==> src/rtl/sync_fifo_ctrl_mem_if.sv <==
// Write/read handshake and status bundle for the single-clock FIFO.
// The master side drives requests; the slave side (the FIFO) returns data and status.
interface sync_fifo_ctrl_mem_if #(
    parameter int DATASIZE = 8,
    parameter int ADDRSIZE = 4
);
    logic                winc;
    logic [DATASIZE-1:0] wdata;
    logic                wfull;
    logic                walmost_full;
    logic                rinc;
    logic [DATASIZE-1:0] rdata;
    logic                rvalid;
    logic                rempty;
    logic                ralmost_empty;
    logic [ADDRSIZE:0]   count;
    logic                overflow;
    logic                underflow;

    modport master (
        output winc, wdata, rinc,
        input  wfull, walmost_full, rdata, rvalid, rempty, ralmost_empty,
               count, overflow, underflow
    );

    modport slave (
        input  winc, wdata, rinc,
        output wfull, walmost_full, rdata, rvalid, rempty, ralmost_empty,
               count, overflow, underflow
    );
endinterface

==> src/rtl/sync_fifo_ctrl_mem.sv <==
// Single-clock FIFO: storage array, binary pointers, occupancy count,
// registered status flags, registered read port and sticky error flags.
module sync_fifo_ctrl_mem #(
    parameter int DATASIZE     = 8,
    parameter int ADDRSIZE     = 4,
    parameter int AFULL_LEVEL  = 14,
    parameter int AEMPTY_LEVEL = 2
) (
    input  logic                  clk,
    input  logic                  rst,
    sync_fifo_ctrl_mem_if.slave   fifo
);
    localparam int DEPTH = 2 ** ADDRSIZE;
    localparam logic [ADDRSIZE:0] DEPTH_C  = (ADDRSIZE+1)'(DEPTH);
    localparam logic [ADDRSIZE:0] AFULL_C  = (ADDRSIZE+1)'(AFULL_LEVEL);
    localparam logic [ADDRSIZE:0] AEMPTY_C = (ADDRSIZE+1)'(AEMPTY_LEVEL);

    logic [DATASIZE-1:0] mem [DEPTH];

    logic [ADDRSIZE-1:0] wptr_q, rptr_q;
    logic [ADDRSIZE:0]   count_q, count_d;
    logic [DATASIZE-1:0] rdata_q;
    logic                rvalid_q;
    logic                wfull_q, rempty_q, afull_q, aempty_q;
    logic                ovf_q, udf_q;
    logic                wr_ok, rd_ok;

    // Acceptance looks only at registered flags, never at the opposite request.
    assign wr_ok = fifo.winc & ~wfull_q;
    assign rd_ok = fifo.rinc & ~rempty_q;

    always_comb begin
        count_d = count_q;
        if (wr_ok && !rd_ok) begin
            count_d = count_q + 1'b1;
        end else if (rd_ok && !wr_ok) begin
            count_d = count_q - 1'b1;
        end
    end

    // Storage is deliberately left out of reset.
    always_ff @(posedge clk) begin
        if (wr_ok && !rst) begin
            mem[wptr_q] <= fifo.wdata;
        end
    end

    always_ff @(posedge clk) begin
        if (rst) begin
            wptr_q   <= '0;
            rptr_q   <= '0;
            count_q  <= '0;
            rdata_q  <= '0;
            rvalid_q <= 1'b0;
            wfull_q  <= 1'b0;
            rempty_q <= 1'b1;
            afull_q  <= (AFULL_LEVEL == 0);
            aempty_q <= 1'b1;
            ovf_q    <= 1'b0;
            udf_q    <= 1'b0;
        end else begin
            if (wr_ok) begin
                wptr_q <= wptr_q + 1'b1;
            end
            rvalid_q <= rd_ok;
            if (rd_ok) begin
                rdata_q <= mem[rptr_q];
                rptr_q  <= rptr_q + 1'b1;
            end
            count_q  <= count_d;
            // Flags come from the next count so they move on the same edge as count.
            wfull_q  <= (count_d == DEPTH_C);
            rempty_q <= (count_d == '0);
            afull_q  <= (count_d >= AFULL_C);
            aempty_q <= (count_d <= AEMPTY_C);
            if (fifo.winc && wfull_q) begin
                ovf_q <= 1'b1;
            end
            if (fifo.rinc && rempty_q) begin
                udf_q <= 1'b1;
            end
        end
    end

    assign fifo.rdata         = rdata_q;
    assign fifo.rvalid        = rvalid_q;
    assign fifo.count         = count_q;
    assign fifo.wfull         = wfull_q;
    assign fifo.rempty        = rempty_q;
    assign fifo.walmost_full  = afull_q;
    assign fifo.ralmost_empty = aempty_q;
    assign fifo.overflow      = ovf_q;
    assign fifo.underflow     = udf_q;
endmodule

==> src/flat_wrapper.sv <==
// flat-port wrapper written by rule: the top's interface ports become plain ports
module sync_fifo_ctrl_mem_flat 
#(
    parameter int DATASIZE     = 8,
    parameter int ADDRSIZE     = 4,
    parameter int AFULL_LEVEL  = 14,
    parameter int AEMPTY_LEVEL = 2
)
  (clk, rst, fifo_winc, fifo_wdata, fifo_rinc, fifo_wfull, fifo_walmost_full, fifo_rdata, fifo_rvalid, fifo_rempty, fifo_ralmost_empty, fifo_count, fifo_overflow, fifo_underflow);
  sync_fifo_ctrl_mem_if #(.DATASIZE(DATASIZE), .ADDRSIZE(ADDRSIZE)) fifo_i ();
  input  logic clk;
  input  logic rst;
  input wire logic [$bits(fifo_i.winc)-1:0] fifo_winc;
  input wire logic [$bits(fifo_i.wdata)-1:0] fifo_wdata;
  input wire logic [$bits(fifo_i.rinc)-1:0] fifo_rinc;
  output wire logic [$bits(fifo_i.wfull)-1:0] fifo_wfull;
  output wire logic [$bits(fifo_i.walmost_full)-1:0] fifo_walmost_full;
  output wire logic [$bits(fifo_i.rdata)-1:0] fifo_rdata;
  output wire logic [$bits(fifo_i.rvalid)-1:0] fifo_rvalid;
  output wire logic [$bits(fifo_i.rempty)-1:0] fifo_rempty;
  output wire logic [$bits(fifo_i.ralmost_empty)-1:0] fifo_ralmost_empty;
  output wire logic [$bits(fifo_i.count)-1:0] fifo_count;
  output wire logic [$bits(fifo_i.overflow)-1:0] fifo_overflow;
  output wire logic [$bits(fifo_i.underflow)-1:0] fifo_underflow;
  assign fifo_i.winc = fifo_winc;
  assign fifo_i.wdata = fifo_wdata;
  assign fifo_i.rinc = fifo_rinc;
  assign fifo_wfull = fifo_i.wfull;
  assign fifo_walmost_full = fifo_i.walmost_full;
  assign fifo_rdata = fifo_i.rdata;
  assign fifo_rvalid = fifo_i.rvalid;
  assign fifo_rempty = fifo_i.rempty;
  assign fifo_ralmost_empty = fifo_i.ralmost_empty;
  assign fifo_count = fifo_i.count;
  assign fifo_overflow = fifo_i.overflow;
  assign fifo_underflow = fifo_i.underflow;
  sync_fifo_ctrl_mem #(.DATASIZE(DATASIZE), .ADDRSIZE(ADDRSIZE), .AFULL_LEVEL(AFULL_LEVEL), .AEMPTY_LEVEL(AEMPTY_LEVEL)) u_core (.clk(clk), .rst(rst), .fifo(fifo_i));
endmodule
==> config.mk <==
export PLATFORM = ihp-sg13g2
export DESIGN_NAME = sync_fifo_ctrl_mem_flat
export DESIGN_NICKNAME = d
export VERILOG_FILES = /design/src/rtl/sync_fifo_ctrl_mem_if.sv /design/src/rtl/sync_fifo_ctrl_mem.sv /design/src/flat_wrapper.sv
export SDC_FILE = /design/constraint.sdc
export NUM_CORES = 1
export LEC_CHECK = 0
export ABC_AREA = 1
export BUFFER_PORTS_ARGS = -buffer_cell sg13g2_buf_2
export CORE_AREA = 24 24 221 185
export CTS_BUF_LIST = sg13g2_buf_4
export CTS_CLUSTER_SIZE = 4
export DETAILED_ROUTE_END_ITERATION = 7
export DIE_AREA = 0 0 245 209
export PLACE_DENSITY = 0.76
export SLEW_MARGIN = 0
export SYNTH_ARGS = -nofsm -noshare
export SYNTH_HDL_FRONTEND = slang
export SYNTH_SLANG_ARGS = --single-unit
==> constraint.sdc <==
create_clock -name clk -period 1 [get_ports clk]
set_input_delay 0.15 -clock clk [delete_from_list [all_inputs] [get_ports clk]]
set_output_delay 0.15 -clock clk [all_outputs]
set_load 0.05 [all_outputs]
# Yosys cells after proc, flatten, opt, wreduce, memory -nomap -nowiden
# Memories as Yosys holds them, arrays and structs flattened. A register that Yosys moved wholly into a read port is not among the register bits.
# Cells that the tools add are included.
# word_totals
input_bits	12
n_memories	1
out_inout_bits	20
latch_bits	0
ram_bits	128
register_bits	20
mem_bits_ro	0
# classes
n_bitwise	4
n_reduce_logical	9
n_lt_le_gt_ge	2
n_eq_ne	1
n_div	0
addsub	4
mul	0
muxes	4
n_shift	0
# memory_table
name	depth	word_bits	read_ports	rd_clocked_by_memory_dff	write_ports	line_no	rtl
u_core.mem	16	8	1	1	1	sync_fifo_ctrl_mem.sv:18	logic [DATASIZE-1:0] mem [DEPTH];
# ops
cell	n
$mux 5	2
$add 4x1->4 const B	2
$add 5x1->5 const B	1
$eq 5x5->1 const B	1
$ge 5x4->1 const B	1
$le 5x2->1 const B	1
$logic_and 1x1->1	5
$logic_not 5->1	1
$sub 5x1->5 const B	1
$logic_not 1->1	3
$and 1x1->1	2
$mux 1	2
$not 1->1	2

# Depth between registers and ports, before layout
# Gate-level depths: netlist (run 1).
# logic_depth
ltp_word	7
ltp_mapped	11
depth_no_buf	11

# Worst setup path after synthesis (run 1)
# Ideal clock, no wire load.
# synth_timing
kind	reg-to-reg
from	register u_core.count_q[0], in the netlist u_core.fifo.count[0]
to	register u_core.wfull_q, in the netlist u_core.fifo.wfull
stages_incl_launch_ff	10
slack_ns	-0.152
t_required_ns	0.877
arrival_time_ns	1.029
setup_time_ns	0.123
path_buffers	1
cell_sequence	dfrbpq_1 -> buf_8 -> nand2_1 -> inv_1 -> nand3_1 -> nand2_1 -> xnor2_1 -> nand2_1 -> nor2_1 -> nor2b_1
# synth_via
elab_chain_len	4
# synth_lines
element	line_no	rtl
from (decl)	sync_fifo_ctrl_mem.sv:21	logic [ADDRSIZE:0] count_q, count_d;
from (signal assigned)	sync_fifo_ctrl_mem.sv:70	count_q <= count_d;
$sub 5x1->5	sync_fifo_ctrl_mem.sv:37	count_d = count_q - 1'b1;
$mux 5	sync_fifo_ctrl_mem.sv:36	end else if (rd_ok && !wr_ok) begin
$mux 5 (*)	sync_fifo_ctrl_mem.sv:34	if (wr_ok && !rd_ok) begin
$eq 5x5->1 (*)	sync_fifo_ctrl_mem.sv:72	wfull_q <= (count_d == DEPTH_C);
to (signal assigned)	sync_fifo_ctrl_mem.sv:72	
to (decl)	sync_fifo_ctrl_mem.sv:24	logic wfull_q, rempty_q, afull_q, aempty_q;
# Mark *: on every way between the ends. The rest lies on a longest branch, timed or not.
# A chain may end at the register's enable or synchronous reset.

==> impl_metrics.ini, run 1 <==
[drt]
drcViolationCount = 0
avgViaCountPerCell = 5.61
drt_iter0_drc = 333
drt_pass1_iterations = 5
ant_nets = 0
routedWlPerCell_um = 25.2
wl_um = 30600
vias = 6820

[timing]
worst_slew_pin_slew_ns = 0.238
fmaxAchievable_mhz = 839
drv_fanout = 1
rsz0062_at_grt = yes
post-route-min-period_ns = 1.19
final_hold_viol_count = 0
finalMaxSlewViolations = 0
fin_crit_sh_pct = 119
max_slew_margin_pct = 90.5
setup_violations = 134
hold_ws_ns = 0.0233
finClkSkew_ns = 0.0154
fin_ws_ns = -0.192

[cts]
clkTransAtPathRegs_ns = 0.04
h-tree-depth = 5
root_buffer = buf_4
clock_sinks = 156
clock_path_buffers = 3
cts_tree = built
numCtsBuffers = 49
clk_latency_ns = 0.40

[synthesis]
postSynthCellCount = 870
ys_warn_count = 1
syn_area_per_cell_um2 = 16.1
synth_top_area_share_pct = 54.5
seq_area_frac_synth_pct = 54.5
synthSimpleGateAreaFrac_pct = 23.1
synth-compound-area-share_pct = 12.8
synth_comb_area_leader = simple AND/OR/NAND/NOR gates
synth.area.mux_share_pct = 0
synthXorXnorAreaFrac_pct = 0.414
ys_top_cells_by_area = dfrbpq_1, nand2_1, o21ai_1, nand3_1, a21oi_1
yosysTopAreaCell = dfrbpq_1
ys_ff_latch = 156
ys_types = 25
netlist_area_um2 = 14000

[placed_design]
globalplace.congestion = 0.484
placed_cells = 1138
io_buffers = 31
placed_cell_area_um2 = 16300
place_hpwl_um = 22400
place_ws_ns = -0.271

[final_layout]
final_common_cell = nand2_1
instances_no_fill = 1216
mostFrequentLayoutCells = nand2_1, tiehi, dfrbpq_1
fill_cells = 1616
n_antenna_cell = 0
syn_to_final_growth_pct = 29.9
drive_gt1_share_pct = 23.1
final_area_um2 = 18200
nets = 1225
regArea_um2 = 7650
multi_input_area_um2 = 5320

[worst_setup_path]
cp_max_fo = 8
startpoint_type = flop
r2r_start = u_core.rptr_q[0]$_SDFFE_PP0P_
cpMaxStageDelayCell = dfrbpq_2
crit_family = simple AND/OR/NAND/NOR gates
startpoint = u_core.rptr_q[0]$_SDFFE_PP0P_
endpoint_kind = flop
worstPathRequired_ns = 1.28
max_stage_delay_ns = 0.22
path_buf_inv = 4
critPathKind = reg -> reg
arrival_ns = 1.48
cp_cell_sequence = buf_1, nand2_2, inv_4, buf_8, buf_8, a21oi_1, nand3_1, nand3_1, nand2_1, nor2_1, nor2_1

[grt]
grt_pass1_vias = 6825
grt_overflow_total = 0
grt_first_pass_wirelength_um = 46700
grt_antenna_before_repair = 0
track_usage_pct = 7.72
grt_max_degree = 17

[die]
die_y_um = 209
die_w_um = 245
tap-cell-count = 0
initial_core_util_pct = 45.9
core_area_um2 = 30500
rows = 41
ioPinCount = 32
dieArea_um2 = 51200

[min_path]
hp-start = fifo_rinc
hp-class = in -> reg

[run]
maxCapViolCount = 0

[power]
cellPowerDensity_nw_per_um2 = 798
p_leak_nw = 885
vdd_ir_drop_max_uv = 17300

[run_status]
status = finished with violations
failed_checks = fanout limit, setup timing
-- through the flow --
| stage | power, mW | setup TNS (ns) | util (%) |
|---|---|---|---|
| after floorplan | 10.3 | -2.16 | - |
| after global placement | 10.9 | -5.60 | 53.4 |
| after detailed placement | 10.9 | -8.65 | 53.4 |
| after CTS | 14.4 | -7.89 | 58.3 |
| after global routing | 15.0 | -18.31 | 59.7 |
| final | 14.5 | -7.36 | 59.7 |
-- synth_stat cells (all sizes together) --
library cell	n
o21ai	149
nand3	86
tiehi	1
nor3	9
nand2b	42
buf	68
xnor2	3
nor2b	10
nand3b	2
dfrbpq	156
a21oi	45
nand2	202
nor2	50
a22oi	3
inv	43
xor2	1
-- path summary, 6_finish.rpt --
kind	cells after the start	endpoint	slack (ns)
worst max-delay path	11	u_core.fifo.rdata[0]$_SDFFE_PP0P_	-0.19
worst min-delay path	4	u_core.fifo.underflow$_SDFFE_PP0P_	0.02
worst max register to register	11	u_core.fifo.rdata[0]$_SDFFE_PP0P_	-0.19
worst min register to register	2	u_core.fifo.overflow$_SDFFE_PP0P_	0.29
-- routing by layer --
metal | share of wire (%) | vias up | track usage (%) | routed length, um
Metal4 | 4.0 | 2 | 0 | 1230
Metal1 | - | 3517 | - | -
Metal3 | 44 | 207 | 12.8 | 13500
Metal5 | 0.0098 | - | 0 | 3
Metal2 | 52 | 3094 | 18.6 | 15800
-- layout make-up --
class                      instances  area share [%]
clock inverter                     5           0.150
clock buffer                      49            3.91
sequential                       156            42.0
timing repair buffer             205            17.0
tie                              156            6.22
multi-input combinational        602            29.2
inverter                          43            1.41
-- state kept, by name (all words and copies together), names as in the netlist --
signal / count
u_core.fifo.wfull: 1
u_core.fifo.rdata: 8
u_core.fifo.rvalid: 1
u_core.fifo.rempty: 1
u_core.fifo.count: 5
u_core.fifo.underflow: 1
u_core.rptr_q: 4
u_core.fifo.walmost_full: 1
u_core.mem: 128
u_core.wptr_q: 4
u_core.fifo.overflow: 1
u_core.fifo.ralmost_empty: 1
-- logic make-up after synthesis --
logic type / after synthesis
buffers and inverters: 111
and+or+nand+nor: 401
DFF: 156
AOI/OAI and AO/OA: 197
xor gates and xnor gates: 4
other: 1
-- what timing repair did --
| item | 4_1_cts | 5_1_grt |
|---|---|---|
| setup buffers | 19 | 10 |
| pin swaps | 35 | 38 |
| endpoints found under the hold margin | 2 | 0 |
| gates resized for setup | 86 | 70 |
| hold buffers | 2 | 0 |
| endpoints found under the setup margin | 139 | 162 |
-- tightest hold or removal path, stage by stage --
cell     delay (ns)
buf_2          0.07
buf_1          0.07
a21oi_1        0.07
nor2_1         0.03
-- power by group --
group / internal (mW) / switching [mW]
combinational: 0.771 / 1.03
clock: 1.80 / 1.61
sequential: 9.07 / 0.236
total: 11.6 / 2.89
Power figures use the tool's default switching activity.
==> run 2: changes to the inputs <==
--- a/config.mk
+++ b/config.mk
@@ -7,12 +7,12 @@
 export LEC_CHECK = 0
 export ABC_AREA = 1
 export BUFFER_PORTS_ARGS = -buffer_cell sg13g2_buf_2
-export CORE_AREA = 24 24 221 185
+export CORE_AREA = 24 24 157 259
 export CTS_BUF_LIST = sg13g2_buf_4
 export CTS_CLUSTER_SIZE = 4
 export DETAILED_ROUTE_END_ITERATION = 7
-export DIE_AREA = 0 0 245 209
-export PLACE_DENSITY = 0.76
+export DIE_AREA = 0 0 181 283
+export PLACE_DENSITY = 0.74
 export SLEW_MARGIN = 0
 export SYNTH_ARGS = -nofsm -noshare
 export SYNTH_HDL_FRONTEND = slang
==> constraint.sdc (replaced) <==
create_clock -name clk -period 1.1 [get_ports clk]
set_input_delay 0.165 -clock clk [delete_from_list [all_inputs] [get_ports clk]]
set_output_delay 0.165 -clock clk [all_outputs]
set_load 0.05 [all_outputs]
==> impl_metrics.ini, run 2 (synthesis gave the netlist of run 1 again) <==
[run_status]
status = finished with violations
failed_checks = fanout limit, setup timing

[final_layout]
fill_cells = 1643
mostFrequentLayoutCells = nand2_1, tiehi, dfrbpq_1
drive_gt1_share_pct = 21.8
syn_to_final_growth_pct = 25.9
regArea_um2 = 7650
n_antenna_cell = 0
max_flop_register = u_core.mem
nets = 1222
multi_input_area_um2 = 5340
final_common_cell = nand2_1
postLayoutCoreUtil_pct = 57.6
largest_reg_flops = 128

[min_path]
worstHoldPathCells = 3
hp-class = in -> reg

[grt]
grt_overflow_total = 0
grt_pass1_vias = 6604
track_usage_pct = 7.72
grt_first_pass_wirelength_um = 45100
grt_max_degree = 17
grt_antenna_before_repair = 0

[die]
dieArea_um2 = 51200
core_area_um2 = 30700
die_y_um = 283
die_w_um = 181
rows = 61
initial_core_util_pct = 45.7
tap-cell-count = 0
ioPinCount = 32

[power]
total_power_mw = 13.1
p_leak_nw = 917
cellPowerDensity_nw_per_um2 = 744
vdd_ir_drop_max_uv = 13900

[worst_setup_path]
cpMaxStageDelayCell = dfrbpq_2
max_stage_delay_ns = 0.21
path_buf_inv = 4
cp_cell_sequence = inv_4, nand2_2, buf_2, nor2_2, nand3_1, buf_1, buf_4, o21ai_1
endpoint_kind = flop
reg2regPathDepth = 8
crit_family = simple AND/OR/NAND/NOR gates
cp_max_fo = 8
arrival_ns = 1.45
path_depth = 8
startpoint_type = flop
critPathKind = reg -> reg
worstPathRequired_ns = 1.35

[timing]
finClkSkew_ns = 0.00919
fin_crit_sh_pct = 109
finalMaxSlewViolations = 0
final_hold_viol_count = 0
max_slew_margin_pct = 88.7
setup_violations = 64
worst_slew_pin_slew_ns = 0.284
setup_tns_ns = -2.15
hold_ws_ns = 0.0547
rsz0062_at_grt = yes
fmaxAchievable_mhz = 836
fin_ws_ns = -0.0962
post-route-min-period_ns = 1.20
drv_fanout = 1

[cts]
clk_latency_ns = 0.39
numCtsBuffers = 49
clkTransAtPathRegs_ns = 0.04
h-tree-depth = 5
clock_path_buffers = 3
clock_sinks = 156
cts_tree = built
root_buffer = buf_4

[drt]
drcViolationCount = 0
drt_iter0_drc = 340
wl_um = 29700
vias = 6911
drt_pass1_iterations = 5
avgViaCountPerCell = 5.70
routedWlPerCell_um = 24.5
ant_nets = 0

[placed_design]
place_hpwl_um = 21600
io_buffers = 31
globalplace.congestion = 0.511

[run]
maxCapViolCount = 0
-- run 2: cell types whose count changed in the layout (fill, tap and decap cells not counted), sizes merged --
cell  delta
buf      -3
-- run 2: area by class of cell --
cell class	instances	share of cell area (%)
Inverter	43	1.42
Tie cell	156	6.42
Multi-Input combinational cell	602	30.3
Sequential cell	156	43.4
Clock inverter	5	0.154
Clock buffer	49	4.03
Timing Repair Buffer	202	14.3
-- run 2: final timing paths --
check / from / endpoint / slack [ns]
max: u_core.fifo.wfull$_SDFF_PP0_ / u_core.mem[7][6]$_DFFE_PP_ / -0.1
min: fifo_wdata[3] / u_core.mem[5][3]$_DFFE_PP_ / 0.05
max reg2reg: u_core.fifo.wfull$_SDFF_PP0_ / u_core.mem[7][6]$_DFFE_PP_ / -0.1
min reg2reg: u_core.mem[12][2]$_DFFE_PP_ / u_core.mem[12][2]$_DFFE_PP_ / 0.29
-- run 2: repair_timing --
| item | CTS | global route |
|---|---|---|
| hold endpoints to repair | 4 | 0 |
| pin swaps | 36 | 55 |
| setup buffers | 32 | 13 |
| setup endpoints to repair | 127 | 132 |
| gates cloned | 0 | 0 |
| hold buffers | 2 | 0 |
| gates resized for setup | 51 | 95 |
-- run 2: through the flow --
step	instances	setup WS (ns)	cell area, um^2
global placement	1122	-0.127	15800
CTS	1207	-0.0306	17100
global route	1213	-0.128	17600
floorplan	1025	0.0167	15100
finish	1213	-0.0962	17600
detailed placement	1122	-0.175	15800
-- run 2: worst min-delay path: cells and delay by family --
family,cells,cell delay (ns)
buffers and inverters,2,0.16
AO/OA/AOI/OAI,1,0.09
-- run 2: per-layer routing --
layer	wire (um)	track usage [%]
Metal2	18000	22.9
Metal3	10100	9.30
Metal4	1600	0.304
Metal5	16	0
-- run 2: where the power goes --
part           switching (mW)  internal [mW]
clock                    1.46           1.64
combinational           0.950          0.646
sequential              0.192           8.24
==> run 3: changes to the inputs <==
--- a/config.mk
+++ b/config.mk
@@ -7,11 +7,11 @@
 export LEC_CHECK = 0
 export ABC_AREA = 1
 export BUFFER_PORTS_ARGS = -buffer_cell sg13g2_buf_2
-export CORE_AREA = 24 24 157 259
+export CORE_AREA = 18 18 151 253
 export CTS_BUF_LIST = sg13g2_buf_4
 export CTS_CLUSTER_SIZE = 4
 export DETAILED_ROUTE_END_ITERATION = 7
-export DIE_AREA = 0 0 181 283
+export DIE_AREA = 0 0 169 271
 export PLACE_DENSITY = 0.74
 export SLEW_MARGIN = 0
 export SYNTH_ARGS = -nofsm -noshare
==> impl_metrics.ini, run 3 (synthesis gave the netlist of run 1 again) <==
[die]
initial_core_util_pct = 45.9
die_y_um = 271
die_w_um = 169
ioPinCount = 32
dieArea_um2 = 45800
core_area_um2 = 30500
rows = 61
tap-cell-count = 0

[placed_design]
placed_cell_area_um2 = 15700
place_hpwl_um = 20900
io_buffers = 31
globalplace.congestion = 0.456
placed_cells = 1119

[timing]
setup_violations = 38
finClkSkew_ns = 0.00769
max_slew_margin_pct = 90.8
fin_crit_sh_pct = 105
final_hold_viol_count = 0
worst_slew_pin_slew_ns = 0.230
rsz0062_at_grt = yes
drv_fanout = 1
fin_ws_ns = -0.0552
fmaxAchievable_mhz = 866
finalMaxSlewViolations = 0
post-route-min-period_ns = 1.16

[worst_setup_path]
startpoint_type = flop
endpoint_kind = flop
cp_cell_sequence = buf_2, nand2_2, inv_4, buf_16, buf_16, a21oi_1, nand3_1, nand3_1, nand2_2, nor2_2, nor2_1
cpMaxStageDelayCell = dfrbpq_2
r2r-end = u_core.fifo.rdata[7]$_SDFFE_PP0P_
critPathKind = reg -> reg
max_stage_delay_ns = 0.26
r2r_start = u_core.rptr_q[0]$_SDFFE_PP0P_
cp_max_fo = 7
reg2regPathDepth = 11
crit_family = simple AND/OR/NAND/NOR gates
arrival_ns = 1.42
worstPathRequired_ns = 1.37
r2r_setup_slack_ns = -0.06
path_buf_inv = 4

[drt]
avgViaCountPerCell = 5.66
routedWlPerCell_um = 23.5
ant_nets = 0
drt_pass1_iterations = 5
drcViolationCount = 0
wl_um = 28500
drt_iter0_drc = 487
vias = 6868

[cts]
clk_latency_ns = 0.39
cts_tree = built
root_buffer = buf_4
numCtsBuffers = 49
h-tree-depth = 5
clock_sinks = 156
clkTransAtPathRegs_ns = 0.04
clock_path_buffers = 3

[grt]
grt_antenna_before_repair = 0
grt_pass1_vias = 6339
grt_first_pass_wirelength_um = 42400
grt_overflow_total = 0
grt_max_degree = 17
track_usage_pct = 8.27

[power]
cellPowerDensity_nw_per_um2 = 742
vdd_ir_drop_max_uv = 29500
p_leak_nw = 914

[final_layout]
largest_reg_flops = 128
fill_cells = 1652
syn_to_final_growth_pct = 25.1
final_area_um2 = 17500
final_common_cell = nand2_1
max_flop_register = u_core.mem
mostFrequentLayoutCells = nand2_1, tiehi, dfrbpq_1
drive_gt1_share_pct = 19.2
n_antenna_cell = 0
postLayoutCoreUtil_pct = 57.4
instances_no_fill = 1213
nets = 1222

[min_path]
hp-class = in -> reg
worstHoldPathCells = 4
hp-start = fifo_winc
holdPathEnd = u_core.fifo.overflow$_SDFFE_PP0P_

[run_status]
status = finished with violations
failed_checks = fanout limit, setup timing

[run]
maxCapViolCount = 0
-- run 3: cell count changes in the layout (fill, tap and decap cells not counted), sizes merged --
cell / change
buf: -3
dlygate4sd3: +3
-- run 3: power by group --
| group | switching, mW | internal [mW] |
|---|---|---|
| Combinational | 0.893 | 0.600 |
| Clock | 1.44 | 1.64 |
| Sequential | 0.201 | 8.24 |
-- run 3: worst max-delay path by stage --
stage                               startpoint                           endpoint  slack, ns  cells past startpoint
3_3_place_gp     u_core.rptr_q[0]$_SDFFE_PP0P_  u_core.fifo.rdata[7]$_SDFFE_PP0P_      -0.17                     10
4_1_cts          u_core.rptr_q[0]$_SDFFE_PP0P_  u_core.fifo.rdata[7]$_SDFFE_PP0P_      -0.04                      9
2_1_floorplan  u_core.fifo.count[1]$_SDFF_PP0_       u_core.fifo.wfull$_SDFF_PP0_       0.02                      8
5_1_grt          u_core.rptr_q[0]$_SDFFE_PP0P_  u_core.fifo.rdata[6]$_SDFFE_PP0P_      -0.14                     11
3_5_place_dp     u_core.rptr_q[0]$_SDFFE_PP0P_  u_core.fifo.rdata[7]$_SDFFE_PP0P_      -0.17                     10
6_report         u_core.rptr_q[0]$_SDFFE_PP0P_  u_core.fifo.rdata[7]$_SDFFE_PP0P_      -0.06                     11
-- run 3: worst min-delay path, stage by stage --
cell and delay [ns]:
buf_2 0.07, buf_1 0.07, a21oi_1 0.06, nor2_1 0.03
-- run 3: timing repair --
item / CTS / global route
pin swaps: 15 / 25
gates cloned: 0 / 0
gates resized for setup: 39 / 91
setup buffers: 20 / 20
hold buffers: 4 / 1
hold endpoints to repair: 4 / 1
setup endpoints to repair: 94 / 138
-- run 3: layout make-up --
cell class,instances,area (um^2),share of cell area (%)
clock buffer,49,711,4.06
sequential,156,7650,43.7
timing repair buffer,202,2500,14.3
inverter,43,254,1.45
multi-input combinational,602,5250,30.0
clock inverter,5,27.2,0.155
tie,156,1130,6.46
-- run 3: per-layer routing --
metal	GRT usage [%]	wire, um	vias up
Metal2	24.3	16700	3070
Metal1	-	-	3508
Metal3	10.3	9830	288
Metal5	0	4	-
Metal4	0.168	2050	2
-- run 3: stage by stage --
| step | hold slack [ns] | power, mW | setup WS (ns) | setup TNS (ns) |
|---|---|---|---|---|
| after global routing | 0.00597 | 13.5 | -0.143 | -5.79 |
| final | 0.0440 | 13.0 | -0.0552 | -0.892 |
| after detailed placement | 0.277 | 9.83 | -0.174 | -3.66 |
| after CTS | 0.0180 | 12.9 | -0.0358 | -0.128 |
| after floorplan | 0.264 | 9.39 | 0.0167 | 0 |
| after global placement | 0.273 | 9.80 | -0.173 | -2.15 |
